[config.mk]
export PLATFORM = asap7
export DESIGN_NAME = led7seg_scan
export DESIGN_NICKNAME = d
export VERILOG_FILES = /design/src/rtl/led7seg_pkg.sv /design/src/rtl/led7seg_decode.sv /design/src/rtl/led7seg_scan.sv
export SDC_FILE = /design/constraint.sdc
export NUM_CORES = 1
export LEC_CHECK = 0
export BUFFER_PORTS_ARGS = -buffer_cell BUFx2_ASAP7_75t_R
export CORE_MARGIN = 1
export CORE_UTILIZATION = 54
export CORNER = BC
export CTS_BUF_LIST = BUFx8_ASAP7_75t_R
export CTS_CLUSTER_SIZE = 16
export DETAILED_ROUTE_END_ITERATION = 16
export HOLD_SLACK_MARGIN = 8.0
export PLACE_DENSITY = 0.76
export SYNTH_ARGS = -nofsm -noshare
export SYNTH_HDL_FRONTEND = slang
export SYNTH_SLANG_ARGS = --single-unit
[constraint.sdc]
# times in ps, capacitances in fF
create_clock -name I_CLK -period 530 [get_ports I_CLK]
set_clock_uncertainty 15 [all_clocks]
set_input_delay 106 -clock I_CLK [delete_from_list [all_inputs] [get_ports I_CLK]]
set_output_delay 106 -clock I_CLK [all_outputs]
set_load 2 [all_outputs]
[src/rtl/led7seg_pkg.sv]
// rtl/led7seg_pkg.sv - shared constants, glyph table and state encoding for the 4-digit scanner
package led7seg_pkg;

  localparam int NUM_DIGITS           = 4;
  localparam int DEFAULT_SCAN_DIV     = 390;
  localparam int DEFAULT_BLANK_CYCLES = 8;
  localparam int CNT_W                = 16;

  typedef enum logic {
    ST_BLANK = 1'b0,
    ST_DRIVE = 1'b1
  } scan_state_e;

  // Active-low glyphs, bit order g..a
  localparam logic [6:0] SEG_BLANK = 7'h7F;
  localparam logic [6:0] SEG_0     = 7'h40;
  localparam logic [6:0] SEG_1     = 7'h79;
  localparam logic [6:0] SEG_2     = 7'h24;
  localparam logic [6:0] SEG_3     = 7'h30;
  localparam logic [6:0] SEG_4     = 7'h19;
  localparam logic [6:0] SEG_5     = 7'h12;
  localparam logic [6:0] SEG_6     = 7'h02;
  localparam logic [6:0] SEG_7     = 7'h78;
  localparam logic [6:0] SEG_8     = 7'h00;
  localparam logic [6:0] SEG_9     = 7'h10;
  localparam logic [6:0] SEG_A     = 7'h08;
  localparam logic [6:0] SEG_B     = 7'h03;
  localparam logic [6:0] SEG_C     = 7'h46;
  localparam logic [6:0] SEG_D     = 7'h21;
  localparam logic [6:0] SEG_E     = 7'h06;
  localparam logic [6:0] SEG_F     = 7'h0E;

  typedef struct packed {
    logic [NUM_DIGITS-1:0][3:0] digits;
    logic [NUM_DIGITS-1:0]      en;
    logic [NUM_DIGITS-1:0]      dots;
  } snap_t;

endpackage

[src/rtl/led7seg_decode.sv]
// rtl/led7seg_decode.sv - hex nibble to active-low 7-segment glyph
module led7seg_decode
  import led7seg_pkg::*;
(
  input  logic [3:0] i_hex,
  output logic [6:0] o_seg
);

  always_comb begin
    o_seg = SEG_BLANK;
    case (i_hex)
      4'h0: o_seg = SEG_0;
      4'h1: o_seg = SEG_1;
      4'h2: o_seg = SEG_2;
      4'h3: o_seg = SEG_3;
      4'h4: o_seg = SEG_4;
      4'h5: o_seg = SEG_5;
      4'h6: o_seg = SEG_6;
      4'h7: o_seg = SEG_7;
      4'h8: o_seg = SEG_8;
      4'h9: o_seg = SEG_9;
      4'hA: o_seg = SEG_A;
      4'hB: o_seg = SEG_B;
      4'hC: o_seg = SEG_C;
      4'hD: o_seg = SEG_D;
      4'hE: o_seg = SEG_E;
      4'hF: o_seg = SEG_F;
    endcase
  end

endmodule

[src/rtl/led7seg_scan.sv]
// rtl/led7seg_scan.sv - time-multiplexed 4-digit 7-segment driver with per-slot blanking guard
module led7seg_scan
  import led7seg_pkg::*;
#(
  parameter int SCAN_DIV     = DEFAULT_SCAN_DIV,
  parameter int BLANK_CYCLES = DEFAULT_BLANK_CYCLES
) (
  input  logic       I_CLK,
  input  logic       I_RESET,
  input  logic [3:0] I_LED7SEG3,
  input  logic [3:0] I_LED7SEG2,
  input  logic [3:0] I_LED7SEG1,
  input  logic [3:0] I_LED7SEG0,
  input  logic [3:0] I_LEDDRVEN,
  input  logic [3:0] I_LEDDOTS,
  output logic [6:0] O_SEG,
  output logic       O_DP,
  output logic [3:0] O_AN,
  output logic       O_FRAME
);

  generate
    if (BLANK_CYCLES < 1 || SCAN_DIV < BLANK_CYCLES + 1 || SCAN_DIV > 65535) begin : g_bad_params
      $error("led7seg_scan: illegal SCAN_DIV/BLANK_CYCLES combination");
    end
  endgenerate

  localparam logic [CNT_W-1:0] CNT_LAST = CNT_W'(SCAN_DIV - 1);
  localparam logic [CNT_W-1:0] CNT_BLNK = CNT_W'(BLANK_CYCLES);

  logic [CNT_W-1:0] cnt_q, cnt_d;
  logic [1:0]       digit_q, digit_d;
  snap_t            snap_q, snap_d;
  scan_state_e      state_q, state_d;
  logic [3:0]       an_q, an_d;
  logic [6:0]       seg_q, seg_d;
  logic             dp_q, dp_d;
  logic             frame_q, frame_d;
  logic             frame_start;
  logic [6:0]       dec_seg;

  led7seg_decode u_decode (
    .i_hex (snap_q.digits[digit_q]),
    .o_seg (dec_seg)
  );

  always_ff @(posedge I_CLK or posedge I_RESET) begin
    if (I_RESET) state_q <= ST_BLANK;
    else         state_q <= state_d;
  end

  // State tracks the next counter value so it stays aligned with cnt_q
  always_comb begin
    state_d = (cnt_d < CNT_BLNK) ? ST_BLANK : ST_DRIVE;
  end

  always_comb begin
    an_d    = 4'b1111;
    seg_d   = SEG_BLANK;
    dp_d    = 1'b1;
    frame_d = frame_start;
    if (state_q == ST_DRIVE && snap_q.en[digit_q]) begin
      an_d[digit_q] = 1'b0;
      seg_d         = dec_seg;
      dp_d          = ~snap_q.dots[digit_q];
    end
  end

  always_comb begin
    frame_start = (cnt_q == '0) && (digit_q == 2'd0);
    if (cnt_q == CNT_LAST) begin
      cnt_d   = '0;
      digit_d = digit_q + 2'd1;
    end else begin
      cnt_d   = cnt_q + 16'd1;
      digit_d = digit_q;
    end
    snap_d = snap_q;
    if (frame_start) begin
      snap_d.digits = {I_LED7SEG3, I_LED7SEG2, I_LED7SEG1, I_LED7SEG0};
      snap_d.en     = I_LEDDRVEN;
      snap_d.dots   = I_LEDDOTS;
    end
  end

  always_ff @(posedge I_CLK or posedge I_RESET) begin
    if (I_RESET) begin
      cnt_q   <= '0;
      digit_q <= 2'd0;
      snap_q  <= '0;
      an_q    <= 4'b1111;
      seg_q   <= SEG_BLANK;
      dp_q    <= 1'b1;
      frame_q <= 1'b0;
    end else begin
      cnt_q   <= cnt_d;
      digit_q <= digit_d;
      snap_q  <= snap_d;
      an_q    <= an_d;
      seg_q   <= seg_d;
      dp_q    <= dp_d;
      frame_q <= frame_d;
    end
  end

  assign O_AN    = an_q;
  assign O_SEG   = seg_q;
  assign O_DP    = dp_q;
  assign O_FRAME = frame_q;

endmodule

[asap7_excerpts/config.mk]
# From asap7/config.mk (excerpt)
# The design's config.mk overrides what is set with ?=.
export DONT_USE_CELLS          = *x1p*_ASAP7* *xp*_ASAP7*
export DONT_USE_CELLS          += SDF* ICG*
export IO_PLACER_H             ?= M4
export IO_PLACER_V             ?= M5
export PLACE_DENSITY ?= 0.60
export MIN_ROUTING_LAYER       ?= M2
export MIN_CLK_ROUTING_LAYER   ?= M4
export MAX_ROUTING_LAYER       ?= M7
[asap7_excerpts/tech.lef]
# From asap7/lef/asap7_tech_1x_201209.lef (excerpt)
LAYER M1
  TYPE ROUTING ;
  DIRECTION VERTICAL ;
  PITCH 0.036 ;
  WIDTH 0.018 ;
END M1
LAYER M2
  TYPE ROUTING ;
  DIRECTION HORIZONTAL ;
  WIDTH 0.018 ;
  PITCH 0.045 0.036 ;
END M2
LAYER M3
  TYPE ROUTING ;
  DIRECTION VERTICAL ;
  PITCH 0.036 ;
  WIDTH 0.018 ;
END M3
LAYER M4
  TYPE ROUTING ;
  DIRECTION HORIZONTAL ;
  PITCH 0.048 ;
  WIDTH 0.024 ;
END M4
LAYER M5
  TYPE ROUTING ;
  DIRECTION VERTICAL ;
  PITCH 0.048 ;
  WIDTH 0.024 ;
END M5
LAYER M6
  TYPE ROUTING ;
  DIRECTION HORIZONTAL ;
  PITCH 0.064 ;
  WIDTH 0.032 ;
END M6
LAYER M7
  TYPE ROUTING ;
  DIRECTION VERTICAL ;
  PITCH 0.064 ;
  WIDTH 0.032 ;
  TYPE ROUTING ;
  DIRECTION VERTICAL ;
END M7
# From asap7/lef/asap7sc7p5t_28_R_1x_220121a.lef (excerpt)
SITE asap7sc7p5t
  CLASS CORE ;
  SIZE 0.054 BY 0.270 ;
END asap7sc7p5t
[asap7_excerpts/setRC.tcl]
# From asap7/setRC.tcl (excerpt)
# kohm/um and fF/um, for estimates until the routed wires are extracted.
set_layer_rc -layer M2 -resistance 4.62311E-02 -capacitance 1.84542E-01
set_layer_rc -layer M3 -resistance 3.63251E-02 -capacitance 1.53955E-01
set_layer_rc -layer M4 -resistance 2.03083E-02 -capacitance 1.89434E-01
set_layer_rc -layer M5 -resistance 1.93005E-02 -capacitance 1.71593E-01
set_layer_rc -layer M6 -resistance 1.18619E-02 -capacitance 1.76146E-01
set_layer_rc -layer M7 -resistance 1.25311E-02 -capacitance 1.47030E-01
set_wire_rc -signal -resistance 3.23151E-02 -capacitance 1.73323E-01
set_wire_rc -clock -resistance 5.13971E-02 -capacitance 1.44549E-01
[asap7_excerpts/cells.lib]
/* An excerpt, not the whole library; the values are those that the flow read. Cells: for some kinds
   of gate, the type with the most total area after synthesis (run 1). Some cells of the worst setup
   path after layout (run 1) are included. Some of that path's arcs have their delay table, with
   only the index points near the path's slews and loads. Where several tables fit an arc's edges,
   the slowest sets its delay; tables that set no delay on this path are left out. Units and nominal
   conditions, the same in each file, are given once. Other cells, attributes and tables are
   omitted. */
/* asap7/lib/NLDM/asap7sc7p5t_INVBUF_RVT_FF_nldm_220122.lib.gz */
library (asap7sc7p5t_INVBUF_RVT_FF_nldm_211120) {
  delay_model : table_lookup;
  capacitive_load_unit (1,ff);
  leakage_power_unit : "1pW";
  time_unit : "1ps";
  voltage_unit : "1V";
  input_threshold_pct_fall : 50;
  input_threshold_pct_rise : 50;
  nom_temperature : 0;
  nom_voltage : 0.77;
  output_threshold_pct_fall : 50;
  output_threshold_pct_rise : 50;
  slew_lower_threshold_pct_fall : 10;
  slew_lower_threshold_pct_rise : 10;
  slew_upper_threshold_pct_fall : 90;
  slew_upper_threshold_pct_rise : 90;
  operating_conditions (PVT_0P77V_0C) {
    process : 1;
    temperature : 0;
    voltage : 0.77;
  }
  lu_table_template (delay_template_7x7_x1) {
    variable_1 : input_net_transition;
    variable_2 : total_output_net_capacitance;
  }
  cell (BUFx3_ASAP7_75t_R) {
    area : 0.08748;
    pin (Y) {
      direction : output;
      function : "A";
      max_capacitance : 92.16;
      timing () {
        related_pin : "A";
        timing_sense : positive_unate;
        timing_type : combinational;
        cell_fall (delay_template_7x7_x1) {
          index_1 ("20, 40, 80");
          index_2 ("23.04, 46.08");
          values ( \
            "35.091, 52.977", \
            "40.0614, 57.9568", \
            "47.0131, 64.9496" \
          );
        }
      }
    }
    pin (A) {
      direction : input;
      capacitance : 0.693513;
      rise_capacitance : 0.693366;
      fall_capacitance : 0.693513;
    }
  }
}
/* asap7/lib/NLDM/asap7sc7p5t_OA_RVT_FF_nldm_211120.lib.gz */
library (asap7sc7p5t_OA_RVT_FF_nldm_211120) {
  lu_table_template (delay_template_7x7_x1) {
    variable_1 : input_net_transition;
    variable_2 : total_output_net_capacitance;
  }
  cell (OA21x2_ASAP7_75t_R) {
    area : 0.10206;
    leakage_power () {
      value : 118.393;
    }
    pin (Y) {
      direction : output;
      function : "(A1 * B) + (A2 * B)";
      max_capacitance : 92.16;
      timing () {
        related_pin : "B";
        timing_sense : positive_unate;
        timing_type : combinational;
        when : "(A1 * !A2)";
        cell_rise (delay_template_7x7_x1) {
          index_1 ("20, 40");
          index_2 ("1.44, 2.88");
          values ( \
            "18.9316, 21.4773", \
            "21.713, 24.3251" \
          );
        }
      }
    }
    pin (A1) {
      direction : input;
      capacitance : 0.618357;
      rise_capacitance : 0.61012;
      fall_capacitance : 0.618357;
    }
    pin (A2) {
      direction : input;
      capacitance : 0.64849;
      rise_capacitance : 0.64849;
      fall_capacitance : 0.648421;
    }
    pin (B) {
      direction : input;
      capacitance : 0.636321;
      rise_capacitance : 0.636321;
      fall_capacitance : 0.629252;
    }
  }
}
/* asap7/lib/NLDM/asap7sc7p5t_SIMPLE_RVT_FF_nldm_211120.lib.gz */
library (asap7sc7p5t_SIMPLE_RVT_FF_nldm_250407) {
  lu_table_template (delay_template_7x7) {
    variable_1 : input_net_transition;
    variable_2 : total_output_net_capacitance;
  }
  cell (AND5x1_ASAP7_75t_R) {
    area : 0.11664;
    pin (Y) {
      direction : output;
      function : "(A * B * C * D * E)";
      max_capacitance : 368.64;
      timing () {
        related_pin : "D";
        timing_sense : positive_unate;
        timing_type : combinational;
        cell_rise (delay_template_7x7) {
          index_1 ("40, 80, 160, 320");
          index_2 ("5.76, 11.52");
          values ( \
            "47.126, 63.0928", \
            "50.1902, 66.3245", \
            "54.5747, 70.8644", \
            "60.6272, 77.1725" \
          );
        }
      }
    }
    pin (A) {
      direction : input;
      capacitance : 0.565781;
      rise_capacitance : 0.563914;
      fall_capacitance : 0.565781;
    }
    pin (B) {
      direction : input;
      capacitance : 0.521039;
      rise_capacitance : 0.521039;
      fall_capacitance : 0.510908;
    }
    pin (C) {
      direction : input;
      capacitance : 0.519626;
      rise_capacitance : 0.519626;
      fall_capacitance : 0.508592;
    }
    pin (D) {
      direction : input;
      capacitance : 0.519304;
      rise_capacitance : 0.519304;
      fall_capacitance : 0.507665;
    }
    pin (E) {
      direction : input;
      capacitance : 0.560405;
      rise_capacitance : 0.560405;
      fall_capacitance : 0.547897;
    }
  }
  cell (NAND2x1_ASAP7_75t_R) {
    area : 0.08748;
    cell_leakage_power : 73.0228;
    leakage_power () {
      value : 73.0228;
    }
    pin (Y) {
      direction : output;
      function : "(!A) + (!B)";
      max_capacitance : 46.08;
      timing () {
        related_pin : "A";
        timing_sense : negative_unate;
        timing_type : combinational;
        cell_fall (delay_template_7x7) {
          index_1 ("20, 40, 80");
          index_2 ("5.76, 11.52, 23.04");
          values ( \
            "19.0134, 30.6546, 53.8143", \
            "22.4075, 34.6387, 57.8623", \
            "27.2252, 41.2865, 65.868" \
          );
        }
      }
      timing () {
        related_pin : "B";
        timing_sense : negative_unate;
        timing_type : combinational;
        cell_rise (delay_template_7x7) {
          index_1 ("40, 80, 160");
          index_2 ("0.72, 1.44");
          values ( \
            "13.3297, 16.99", \
            "18.2496, 23.0692", \
            "25.8527, 32.0535" \
          );
        }
      }
    }
    pin (A) {
      direction : input;
      capacitance : 1.07898;
      rise_capacitance : 1.07898;
      fall_capacitance : 1.04531;
    }
    pin (B) {
      direction : input;
      capacitance : 1.08055;
      rise_capacitance : 1.07894;
      fall_capacitance : 1.08055;
    }
  }
}
/* asap7/lib/NLDM/asap7sc7p5t_SEQ_RVT_FF_nldm_220123.lib */
library (asap7sc7p5t_SEQ_RVT_FF_nldm_220123) {
  lu_table_template (delay_template_7x7) {
    variable_1 : input_net_transition;
    variable_2 : total_output_net_capacitance;
  }
  cell (DFFASRHQNx1_ASAP7_75t_R) {
    area : 0.37908;
    leakage_power () {
      value : 190.671;
    }
    pin (QN) {
      direction : output;
      function : "IQN";
      max_capacitance : 46.08;
      timing () {
        related_pin : "CLK";
        timing_sense : non_unate;
        timing_type : rising_edge;
        cell_rise (delay_template_7x7) {
          index_1 ("10, 20");
          index_2 ("11.52, 23.04, 46.08");
          values ( \
            "74.0094, 104.727, 165.441", \
            "76.7139, 107.432, 168.159" \
          );
        }
      }
    }
    pin (CLK) {
      direction : input;
      capacitance : 0.503152;
      rise_capacitance : 0.503152;
      fall_capacitance : 0.502958;
    }
    pin (D) {
      direction : input;
      capacitance : 0.623429;
      rise_capacitance : 0.623429;
      fall_capacitance : 0.620511;
    }
    pin (RESETN) {
      direction : input;
      capacitance : 0.802909;
      rise_capacitance : 0.802909;
      fall_capacitance : 0.800303;
    }
    pin (SETN) {
      direction : input;
      capacitance : 1.16446;
      rise_capacitance : 1.16211;
      fall_capacitance : 1.16446;
    }
    ff (IQN,IQNN) {
      clear : "!SETN";
      clocked_on : "CLK";
      next_state : "!D";
      preset : "!RESETN";
    }
  }
}
### Yosys cells after proc, flatten, opt, wreduce, memory -nomap -nowiden

Memory sizes are Yosys's and may differ from the RTL's.
Cells that the tools add are included.

| storage, ports and cells | value |
|---|---|
| bits in read-only memories | 112 |
| bits of input ports | 26 |
| output and inout bits | 13 |
| flip-flop bits (word level) | 56 |
| memories | 1 |
| word-level logic and storage cells | 40 |

Memories:

| name | words | bits a word | rd ports | clocked after Yosys merged registers in | write ports | RTL line | RTL |
|---|---|---|---|---|---|---|---|
| (name not given) | 16 | 7 | 1 | 0 | 0 | led7seg_decode.sv:11 | `case (i_hex)` |

| cells by class | value |
|---|---|
| reduce and logical (&&, ||, !) cells | 5 |
| bitwise operators | 2 |
| muxes and demuxes | 13 |
| add/subtract/negate cells | 2 |
| order comparisons | 3 |
| eq/ne operators | 1 |

Operators by type and width:

| operator | number |
|---|---|
| adder 16 x 1 -> 16 bit (second input constant) | 1 |
| equality test 16 x 9 -> 1 bit (second input constant) | 1 |
| logical NOT 16 bit | 1 |
| < comparator 16 x 4 -> 1 bit (second input constant) | 1 |
| two-way mux 16 bit | 1 |
| binary-select mux 4 bit (select 2 bit) | 1 |
| two-way mux 4 bit | 2 |
| two-way mux 7 bit | 1 |
| two-way mux 1 bit | 5 |
| binary-select mux 1 bit (select 2 bit) | 2 |
| NOT 4 bit | 1 |
| logical AND 1 bit | 3 |
| < comparator 2 x 3 -> 1 bit (second input constant) | 1 |
| adder 2 x 1 -> 2 bit (second input constant) | 1 |
| demux 1 bit (select 2 bit) | 1 |
| greater-or-equal comparator 2 x 1 -> 1 bit (second input constant) | 1 |
| logical NOT 2 bit | 1 |
| NOT 1 bit | 1 |

### Logic depth before layout (Yosys ltp)

Gate-level depths: netlist (run 1).

| logic depth | value |
|---|---|
| depth after elaboration | 6 |
| gate-level depth with buffers | 7 |
| gate-level depth less buffers | 5 |

### Hierarchy

Synthesis (run 1) repeated with hierarchy kept, for this count alone.

| second synthesis, totals | value |
|---|---|
| cells, all modules | 272 |
| area, all modules | 41.291 um^2 |

Modules (own cells, without submodules):

| module | seq. area each (um^2) | cells each | area each (um^2) | times used |
|---|---|---|---|---|
| led7seg_scan | 21.228 | 240 | 38.112 | 1 |
| led7seg_decode | 0.000 | 32 | 3.178 | 1 |

### Worst setup path before layout (run 1)

OpenSTA, ideal clock, no wires.

| timing | value |
|---|---|
| path type | register -> register |
| from | register digit_q[0] |
| to | register snap_q[12] in the netlist's numbering |
| data arrival time | 209.7 ps |
| period minus slack after synthesis | 239.4 ps |
| data required time | 500.3 ps |
| path buffers | 3 |
| slack | 290.6 ps |
| stages on the path, launching flop included | 8 |
| setup time | 14.7 ps |
| cell sequence | DFFASRHQNx1 BUFx2 BUFx2 AND5x1 NAND2x1 BUFx2 NAND2x1 OA21x2 |

| on the way | value |
|---|---|
| cells in the longest elaborated chain, start to end | 2 |

Ends and longest elaborated chain:

| what | RTL line | RTL |
|---|---|---|
| from (decl) | led7seg_scan.sv:32 | `logic [1:0] digit_q, digit_d;` |
| from (signal assigned) | led7seg_scan.sv:97 | `digit_q <= digit_d;` |
| logical NOT 2 bit | led7seg_scan.sv:70 | `frame_start = (cnt_q == '0) && (digit_q == 2'd0);` |
| logical AND 1 bit | led7seg_scan.sv:70 |  |
| to (signal assigned) | led7seg_scan.sv:98 | `snap_q <= snap_d;` |
| to (decl) | led7seg_scan.sv:33 | `snap_t snap_q, snap_d;` |

No other way between the ends.
A chain may end at the register's enable or synchronous reset.

### Worst setup path in the final report (run 1)

| timing | value |
|---|---|
| from | register digit_q[0] |
| to | register snap_q[23] in the netlist's numbering |

Same word-level chain as after synthesis.

### The excerpt's cells in the synthesized netlist (run 1)

Instances and area:

| cell | number | area (um^2) |
|---|---|---|
| DFFASRHQNx1 | 56 | 21.228 |
| NAND2x1 | 35 | 3.062 |
| OA21x2 | 26 | 2.654 |
| AND5x1 | 2 | 0.233 |
| other types (27) | 158 | 17.161 |
| total | 277 | 44.338 |

### Worst setup path after layout (run 1), arc by arc

Extracted parasitics: loads include the wires, and delays are computed at the effective capacitance, not at the whole load.

| launch | value |
|---|---|
| path type | register -> register |
| clock arrival at the launching flip-flop | 36.7 ps |

Arc by arc:

| cell | arc | edge in and out | input wire delay (ps) | input slew (ps) | output load (fF) | cell delay (ps) | output arrival (ps) |
|---|---|---|---|---|---|---|---|
| DFFASRHQNx1 | CLK -> QN | rise -> rise | 0.0 | 15.2 | 15.37 | 85.0 | 121.7 |
| AND5x1 | D -> Y | rise -> rise | 1.9 | 102.6 | 3.83 | 45.9 | 169.5 |
| NAND2x1 | A -> Y | rise -> fall | 0.3 | 31.5 | 11.01 | 30.9 | 200.7 |
| BUFx3 | A -> Y | fall -> fall | 0.5 | 56.4 | 33.43 | 43.5 | 244.7 |
| NAND2x1 | B -> Y | fall -> rise | 14.7 | 79.3 | 0.75 | 18.4 | 277.8 |
| OA21x2 | B -> Y | rise -> rise | 0.1 | 20.0 | 0.70 | 17.6 | 295.5 |

| end of the path | value |
|---|---|
| data arrival time | 295.6 ps |
| data required time | 540.6 ps |
| slack | 245.0 ps |

==> results of run 1 <==
-- kinds of logic (layout without fill, tap and decap cells) --
logic type,Yosys count,after routing,synth area share
buffers and inverters,35,69,0.0467
XOR/XNOR,14,14,0.0506
other,1,56,0.000987
AO/OA/AOI/OAI,74,74,0.219
flip-flops,56,56,0.479
AND/OR/NAND/NOR,96,96,0.201
adder cells (fa/ha/maj),1,1,0.00296
-- critical path: stages, from the launching register on --
cell         delay, ps
DFFASRHQNx1         85
AND5x1              46
NAND2x1             31
BUFx3               44
NAND2x1             18
OA21x2              18
-- synth_stat cells (8+ instances only) --
cell type / number / share of area
AND4x1: 8 / 0.018
AO21x1: 10 / 0.020
OR3x1: 8 / 0.016
OA21x2: 26 / 0.060
OA211x2: 8 / 0.021
INVx1: 21 / 0.021
AO211x2: 10 / 0.053
XOR2x2: 12 / 0.043
DFFASRHQNx1: 56 / 0.48
AND2x2: 22 / 0.043
BUFx2: 11 / 0.018
NAND2x1: 35 / 0.069
-- through the flow --
| step | hold slack [ps] | setup slack (ps) | std cells | util | instance area (sq um) |
|---|---|---|---|---|---|
| after floorplan | 16.8 | 248 | 332 | - | 46.7 |
| after global placement | 32.3 | 256 | 424 | 0.628 | 50.4 |
| after detailed placement | 33.5 | 253 | 424 | 0.628 | 50.4 |
| after CTS | 30.3 | 250 | 432 | 0.642 | 51.6 |
| after global routing | 31.6 | 237 | 432 | 0.642 | 51.6 |
| final | 31.7 | 245 | 432 | 0.642 | 51.6 |
-- report_power, final --
group	internal, W	switching, W	leakage [nW]
Combinational	0.0000175	0.0000184	17.0
Sequential	0.000122	0.00000370	6.49
Clock	0.0000471	0.0000558	0.973
Total	0.000187	0.0000779	24.4
-- layer usage --
metal,GRT usage,routed length (microns),up-vias,part of all wire
M1,-,-,1079,-
M2,0.159,260,1604,0.39
M3,0.144,339,131,0.50
M4,0.0204,48,24,0.071
M5,0.0246,25,0,0.037
M6,0,0,0,0
M7,0,0,-,0
-- sequential cells by signal, summed over array words and instances (netlist names) --
| register | count |
|---|---|
| O_AN | 4 |
| digit_q | 2 |
| cnt_q | 16 |
| O_SEG | 7 |
| O_DP | 1 |
| O_FRAME | 1 |
| snap_q | 24 |
| state_q | 1 |
-- final timing paths --
kind	from	to	slack [ps]	cells past startpoint
max in group asynchronous	I_RESET	O_AN[2]$_DFF_PP1_	337	2
worst max register to register	digit_q[0]$_DFFE_PP0P_	snap_q[23]$_DFFE_PP0P_	245	5
worst max-delay path	digit_q[0]$_DFFE_PP0P_	snap_q[23]$_DFFE_PP0P_	245	5
min in group asynchronous	I_RESET	snap_q[17]$_DFFE_PP0P_	90	2
worst min register to register	cnt_q[0]$_DFF_PP0_	cnt_q[0]$_DFF_PP0_	32	0
worst min-delay path	cnt_q[0]$_DFF_PP0_	cnt_q[0]$_DFF_PP0_	32	0
-- layout make-up --
cell class              instances  area [sq um]  share of cell area
clock buffers                   5         0.875              0.0170
clock inverters                 3         0.277             0.00537
inverters                      22         0.991              0.0192
multi-input cells             185          21.0               0.407
flip-flops and latches         56          21.2               0.411
well taps                      66          1.92              0.0373
tie cells                      56          2.45              0.0475
repair buffers                 39          2.86              0.0554
==> flow_summary_export.csv, run 1 <==
group,metric,value,unit
sta,fin_tns_setup,0,ps
synthesis,yosysWarnings,1,
sta,layout_min_cycle_time,285,ps
cts,cts_made_buffers,5,
synthesis,syn_area_per_cell,0.160,sq um
min_path,hp-class,"reg2reg",
cells_and_area,final_cell_mix,"56 x DFFASRHQNx1, 56 x TIEHIx1, 38 x BUFx2",
critical_path,criticalPathCategory,"reg2reg",
job,drv_cap,0,
critical_path,worstPathRequired,541,ps
cells_and_area,syn_to_final_growth,16.4,%
power,leakagePower,24.4,nW
sta,maxSlewHeadroom,0.380,
cts,cts-root-buf,"BUFx8",
cts,cts_max_level,2,
synthesis,synth_async_sr_flop_share,1.00,
power,power.total,0.000265,W
sta,period_share,0.538,
floorplanning,core,80.4,sq um
synthesis,ys_types,31,
cts,post_cts_resized,0,
floorplanning,die_area,122,sq um
cells_and_area,num_antenna_cells,0,
cts,cts_tree,"done",
sta,max_freq,3510,MHz
grt,grt_pass1_vias,2643,
sta,tightestPinTransition,198,ps
cts,clock_sinks,56,
status,outcome,"completed",
synthesis,yosysSeqAreaShare,0.479,
floorplanning,dieHeight,11.1,microns
power,ir_worst_vdd,2.38,mV
sta,timing_hold_violations_final,0,
grt,grt_usage,0.0711,
cells_and_area,fillers,434,
critical_path,endpoint_kind,"register",
synthesis,syn_inst,277,
grt,grt_max_degree,57,
floorplanning,start_util,0.552,
floorplanning,rows,33,
placed_design,port_buffers,38,
drt,wire_per_inst,1.56,microns
drt,routed_wl,674,microns
floorplanning,die_w,11.1,microns
drt,dr.first_iter.drc_count,66,
cts,cts_setup_buffers,0,
cts,cts_hold_buf,0,
drt,drt.antenna.violating_nets,0,
cts,insertion_delay,39,ps
drt,dr.pass1.iters,3,
cts,clockBufferDepth,2,
sta,rsz0062_at_grt,"false",
sta,setup_viol,0,
critical_path,arrival,296,ps
critical_path,start_kind,"register",
drt,viasPerCell,6.57,
drt,drcViolationCount,0,
power,powerDensity,5130,nW/um^2
sta,final_max_slew_viol_count,0,
grt,grt-ovfl-total,0,
synthesis,synth_flop_cell,"DFFASRHQNx1",
critical_path,worstPathMaxFanout,34,
placed_design,dp_hpwl,497,microns
floorplanning,ios,39,
grt,grt_first_pass_wirelength,1160,microns
cells_and_area,drive_gt1_frac,0.383,
synthesis,ys_ff_latch,56,
cells_and_area,nets,391,
drt,vias,2838,
synthesis,syn-cell-area,44.3,sq um
placed_design,place_congestion,0.568,
cts,path_clk_slew,16,ps
(Power assumes the default switching activity.)
==> run 2: changes to the inputs <==
- ABC_AREA: unset -> 1
- PLACE_DENSITY: 0.76 -> 0.79
- clock period: 530 -> 260 ps (I/O delays scaled with it)
==> flow_summary_export.csv, run 2 <==
group,metric,value,unit
power,clkPwrFrac,0.374,
sta,rsz0062_at_grt,"false",
cts,cts_max_level,2,
cells_and_area,num_antenna_cells,0,
power,leakagePower,26.7,nW
critical_path,start_kind,"register",
cells_and_area,fillers,480,
placed_design,port_buffers,38,
critical_path,worstPathRequired,269,ps
power,combPwrFrac,0.136,
floorplanning,rows,34,
sta,maxSlewHeadroom,0.686,
status,outcome,"completed",
cells_and_area,drive_gt1_frac,0.184,
grt,grt-ovfl-total,0,
synthesis,synth_async_sr_flop_share,1.00,
synthesis,synth_flop_cell,"DFFASRHQNx1",
cells_and_area,syn_to_final_growth,15.6,%
cts,cts-root-buf,"BUFx8",
cts,clock_sinks,56,
placed_design,dp_hpwl,679,microns
grt,grt_usage,0.0791,
drt,vias,3215,
synthesis,synth_common_cells,"71 x INVx1, 56 x DFFASRHQNx1, 52 x NAND2x1",
floorplanning,dieHeight,11.5,microns
floorplanning,core,86.8,sq um
power,ir_worst_vdd,3.58,mV
grt,grt_pass1_vias,2996,
sta,layout_min_cycle_time,240,ps
critical_path,endpoint_kind,"register",
cells_and_area,final_cell_mix,"71 x INVx1, 56 x DFFASRHQNx1, 56 x TIEHIx1",
critical_path,worstPathMaxFanout,10,
cts,clockBufferDepth,2,
min_path,hp-class,"in2reg",
sta,tightestPinTransition,100,ps
sta,timing_hold_violations_final,0,
drt,viasPerCell,6.05,
cts,post_cts_resized,0,
cells_and_area,nets,489,
drt,dr.pass1.iters,4,
power,p_int,0.000369,W
critical_path,criticalPathCategory,"reg2reg",
drt,wire_per_inst,1.56,microns
cells_and_area,largest_reg_flops,24,
cts,path_clk_slew,16,ps
drt,drt.antenna.violating_nets,0,
synthesis,synth_area_leaders,"DFFASRHQNx1 44%, NAND2x1 9.4%, NOR2x1 7.9%, INVx1 6.4%, AO21x1 5.4%",
synthesis,syn_area_per_cell,0.131,sq um
floorplanning,start_util,0.560,
cts,insertion_delay,38,ps
synthesis,yosysWarnings,1,
synthesis,syn_inst,370,
sta,final_max_slew_viol_count,0,
grt,grt_max_degree,21,
sta,fin_tns_setup,0,ps
drt,dr.first_iter.drc_count,77,
sta,period_share,0.922,
synthesis,synth_top_cell_area_share,0.437,
job,drv_cap,0,
grt,grt_first_pass_wirelength,1390,microns
synthesis,yosys.area.top_type,"DFFASRHQNx1",
critical_path,arrival,249,ps
synthesis,ys_types,28,
drt,routed_wl,830,microns
cts,cts_hold_buf,0,
synthesis,syn-cell-area,48.6,sq um
synthesis,ys_ff_latch,56,
synthesis,yosysSeqAreaShare,0.437,
cts,cts_tree,"done",
power,p_switching,0.000152,W
floorplanning,die_w,11.5,microns
floorplanning,ios,39,
cts,cts_made_buffers,5,
cells_and_area,largest_register,"snap_q",
placed_design,place_congestion,0.576,
power,p_seq_frac,0.490,
sta,setup_viol,0,
synthesis,synth_most_common_cell,"INVx1",
drt,drcViolationCount,0,
power,powerDensity,9270,nW/um^2
power,swShare,0.292,
sta,hold_slack,9.61,ps
cells_and_area,layout_commonest_cell,"INVx1",
floorplanning,die_area,132,sq um
cts,cts_setup_buffers,0,
sta,max_freq,4170,MHz
run 2: changes by cell type after synthesis, sizes merged, moves of 10 or more:
cell   before  now
AND2       23    7
INV        22   75
AOI21       0   11
NAND2      35   55
AO21       10   30
OA21       26    6
NOR2        0   50
OR3        11    0
AO211      10    0
AND3        6   22
run 2: per-stage QoR:
stage / utilization / power [W] / setup slack (ps) / instances / cell area, sq um
floorplan: - / 0.000313 / 31.8 / 425 / 51.0
global placement: 0.636 / 0.000331 / 28.3 / 524 / 55.2
detailed placement: 0.636 / 0.000332 / 23.9 / 524 / 55.2
CTS: 0.648 / 0.000523 / 21.2 / 531 / 56.2
global route: 0.648 / 0.000535 / 13.8 / 531 / 56.2
finish: 0.648 / 0.000521 / 20.2 / 531 / 56.2
run 2: kinds of logic after synthesis:
kind of cell           count (synthesis)  share of synthesized area
AO/OA/AOI/OAI                         73                      0.163
XOR/XNOR                               7                     0.0231
buffers and inverters                 89                     0.0963
flip-flops                            56                      0.437
other                                  1                   0.000900
AND/OR/NAND/NOR                      144                      0.280
run 2: metal layers:
metal  up-vias  wire length (microns)  GRT usage
M7           -                      0          0
M6           0                      0          0
M5           0                     22     0.0199
M4          24                     62     0.0210
M3         156                    441      0.173
M2        1763                    303      0.170
M1        1272                      -          -
run 2: worst paths after layout:
kind,end,cells after the start,slack (ps),from
setup / recovery,state_q$_DFF_PP0_,9,20,cnt_q[0]$_DFF_PP0_
hold / removal,snap_q[13]$_DFFE_PP0P_,2,10,I_LED7SEG1[1]
setup reg to reg,state_q$_DFF_PP0_,9,20,cnt_q[0]$_DFF_PP0_
hold reg to reg,cnt_q[0]$_DFF_PP0_,0,32,cnt_q[0]$_DFF_PP0_
max in group asynchronous,O_SEG[5]$_DFF_PP1_,3,145,I_RESET
min in group asynchronous,snap_q[7]$_DFFE_PP0P_,2,19,I_RESET
run 2: area by class of cell:
| type | instances | area [sq um] | area share |
|---|---|---|---|
| clock inverter | 2 | 0.146 | 0.00260 |
| clock buffer | 5 | 0.875 | 0.0156 |
| timing repair buffer | 45 | 3.50 | 0.0623 |
| tie | 56 | 2.45 | 0.0436 |
| sequential | 56 | 21.2 | 0.378 |
| inverter | 75 | 3.35 | 0.0597 |
| tap | 68 | 1.98 | 0.0353 |
| multi-input combinational | 224 | 22.6 | 0.403 |
run 2: worst max-delay path, stage by stage (launching register included):
cell and delay (ps):
DFFASRHQNx1 61, NOR2x2 20, NAND2x2 29, NOR2x2 24, AND2x4 22, NOR2x2 9, NOR2x2 9, NAND2x1 10
NOR2x1 12, NAND2x2 10
run 2: power by group through the flow:
stage | clock (W) | combinational (W) | sequential (W)
3_3_place_gp | 0 | 0.0000696 | 0.000261
5_1_grt | 0.000204 | 0.0000748 | 0.000256
6_report | 0.000195 | 0.0000707 | 0.000255
2_1_floorplan | 0 | 0.0000514 | 0.000261
4_1_cts | 0.000197 | 0.0000705 | 0.000256
3_5_place_dp | 0 | 0.0000703 | 0.000261
==> run 3: changes to the inputs <==
- ABC_AREA: 1 -> unset
- CELL_PAD_IN_SITES_DETAIL_PLACEMENT: unset -> 1
- CELL_PAD_IN_SITES_GLOBAL_PLACEMENT: unset -> 2
- CORE_UTILIZATION: 54 -> 38
- PLACE_DENSITY: 0.79 -> unset
- PLACE_DENSITY_LB_ADDON: unset -> 0.1
==> flow_summary_export.csv, run 3 (synthesis gave the netlist of run 1 again) <==
group,metric,value,unit
sta,timing_hold_violations_final,0,
status,outcome,"completed",
drt,drcViolationCount,0,
drt,dr.first_iter.drc_count,69,
sta,layout_min_cycle_time,242,ps
cts,cts_hold_buf,0,
sta,rsz0062_at_grt,"false",
cts,cts_setup_buffers,0,
sta,final_max_slew_viol_count,0,
drt,dr_wl_m3,345,microns
cts,path_clk_slew,18,ps
placed_design,port_buffers,38,
cells_and_area,nets,405,
placed_design,place_congestion,0.519,
drt,m4_length,50,microns
cells_and_area,final_cell_mix,"56 x DFFASRHQNx1, 56 x TIEHIx1, 38 x BUFx2",
job,drv_cap,0,
power,swShare,0.281,
cells_and_area,largest_register,"snap_q",
sta,fin_tns_setup,0,ps
grt,grt_pass1_vias,2742,
critical_path,critPathMaxStageDelay,52,ps
cts,clock_sinks,56,
cells_and_area,drive_gt1_frac,0.401,
cts,cts_tree,"done",
power,ir_worst_vdd,3.08,mV
power,combPwrFrac,0.143,
grt,grt-ovfl-total,0,
floorplanning,dieHeight,12.8,microns
sta,period_share,0.929,
cells_and_area,num_antenna_cells,0,
cells_and_area,syn_to_final_growth,20.1,%
grt,grt_max_degree,39,
critical_path,crit_chain,"OR5x1 -> OR3x2 -> OR3x1 -> AO222x2 -> OR5x1",
drt,routed_wl,803,microns
power,leakagePower,26.6,nW
sta,tightestPinTransition,66.7,ps
critical_path,critical_path.slowest_cell,"DFFASRHQNx1",
floorplanning,ios,39,
sta,max_freq,4140,MHz
power,power.total,0.000524,W
power,p_switching,0.000147,W
grt,grt_first_pass_wirelength,1350,microns
sta,setup_viol,0,
power,p_int,0.000377,W
critical_path,endpoint_kind,"register",
cts,cts_made_buffers,5,
grt,grt_usage,0.0626,
drt,dr.pass1.iters,2,
cts,insertion_delay,39,ps
critical_path,worstPathRequired,277,ps
cts,clockBufferDepth,2,
floorplanning,rows,39,
floorplanning,core,113,sq um
drt,drt.antenna.violating_nets,0,
critical_path,start_kind,"register",
drt,viasPerCell,6.13,
drt,wl_m2,390,microns
drt,wire_per_inst,1.76,microns
cells_and_area,largest_reg_flops,24,
critical_path,arrival,259,ps
critical_path,cpMostUsedCell,"OR5x1",
critical_path,r2r-start,"cnt_q[4]$_DFF_PP0_",
critical_path,reg2reg_slack,18,ps
critical_path,reg2reg_to,"state_q$_DFF_PP0_",
sta,maxSlewHeadroom,0.792,
critical_path,timing.reg2reg.worst_path_depth,5,
cts,cts-root-buf,"BUFx8",
critical_path,worstPathMaxFanout,7,
sta,hold_slack,7.08,ps
cts,cts_max_level,2,
min_path,hp-class,"in2async",
critical_path,criticalPathCategory,"reg2reg",
power,clkPwrFrac,0.366,
power,powerDensity,9830,nW/um^2
cts,post_cts_resized,0,
floorplanning,start_util,0.392,
placed_design,dp_hpwl,621,microns
floorplanning,die_w,12.8,microns
power,p_seq_frac,0.491,
floorplanning,die_area,164,sq um
drt,vias,2800,
run 3: worst max path at each step:
stage,start,end,slack [ps]
final,cnt_q[4]$_DFF_PP0_,state_q$_DFF_PP0_,18
after floorplan,digit_q[0]$_DFFE_PP0P_,snap_q[12]$_DFFE_PP0P_,21
after global placement,cnt_q[4]$_DFF_PP0_,state_q$_DFF_PP0_,29
after detailed placement,cnt_q[4]$_DFF_PP0_,state_q$_DFF_PP0_,24
after CTS,cnt_q[4]$_DFF_PP0_,state_q$_DFF_PP0_,20
after global routing,cnt_q[4]$_DFF_PP0_,state_q$_DFF_PP0_,13
run 3: power by group through the flow:
stage / clock, W / sequential (W) / combinational [W]
finish: 0.000191 / 0.000257 / 0.0000751
global placement: 0 / 0.000263 / 0.0000751
floorplan: 0 / 0.000263 / 0.0000564
detailed placement: 0 / 0.000263 / 0.0000755
global route: 0.000203 / 0.000258 / 0.0000798
CTS: 0.000197 / 0.000257 / 0.0000755
run 3: per-stage QoR:
step                std cells  setup WS (ps)  cell area, sq um  utilization
floorplan                 332           20.6              46.7            -
global placement          450           28.5              52.3        0.462
detailed placement        450           23.5              52.3        0.462
CTS                       457           20.0              53.2        0.470
global route              457           13.1              53.2        0.470
finish                    457           18.4              53.2        0.470
run 3: area by class of cell:
cell class / count / area [sq um]
clock buffer: 5 / 0.875
clock inverter: 2 / 0.102
fill: 743 / 59.9
inverter: 22 / 0.991
multi-input combinational: 185 / 21.0
sequential: 56 / 21.2
tap: 78 / 2.27
tie: 56 / 2.45
timing repair buffer: 53 / 4.32
run 3: metal layers:
layer  GRT usage  vias to the layer above  share of wire
M6             0                        0              0
M4        0.0206                       18          0.062
M3         0.108                       91           0.43
M7             0                        -              0
M1             -                     1106              -
M5        0.0171                        0          0.021
M2         0.164                     1585           0.49
run 3: critical path, delay by kind of cell, from the launching register on:
family           cells  cell delay, ps
flip-flops           1              52
AO/OA/AOI/OAI        1              29
AND/OR/NAND/NOR      4             137
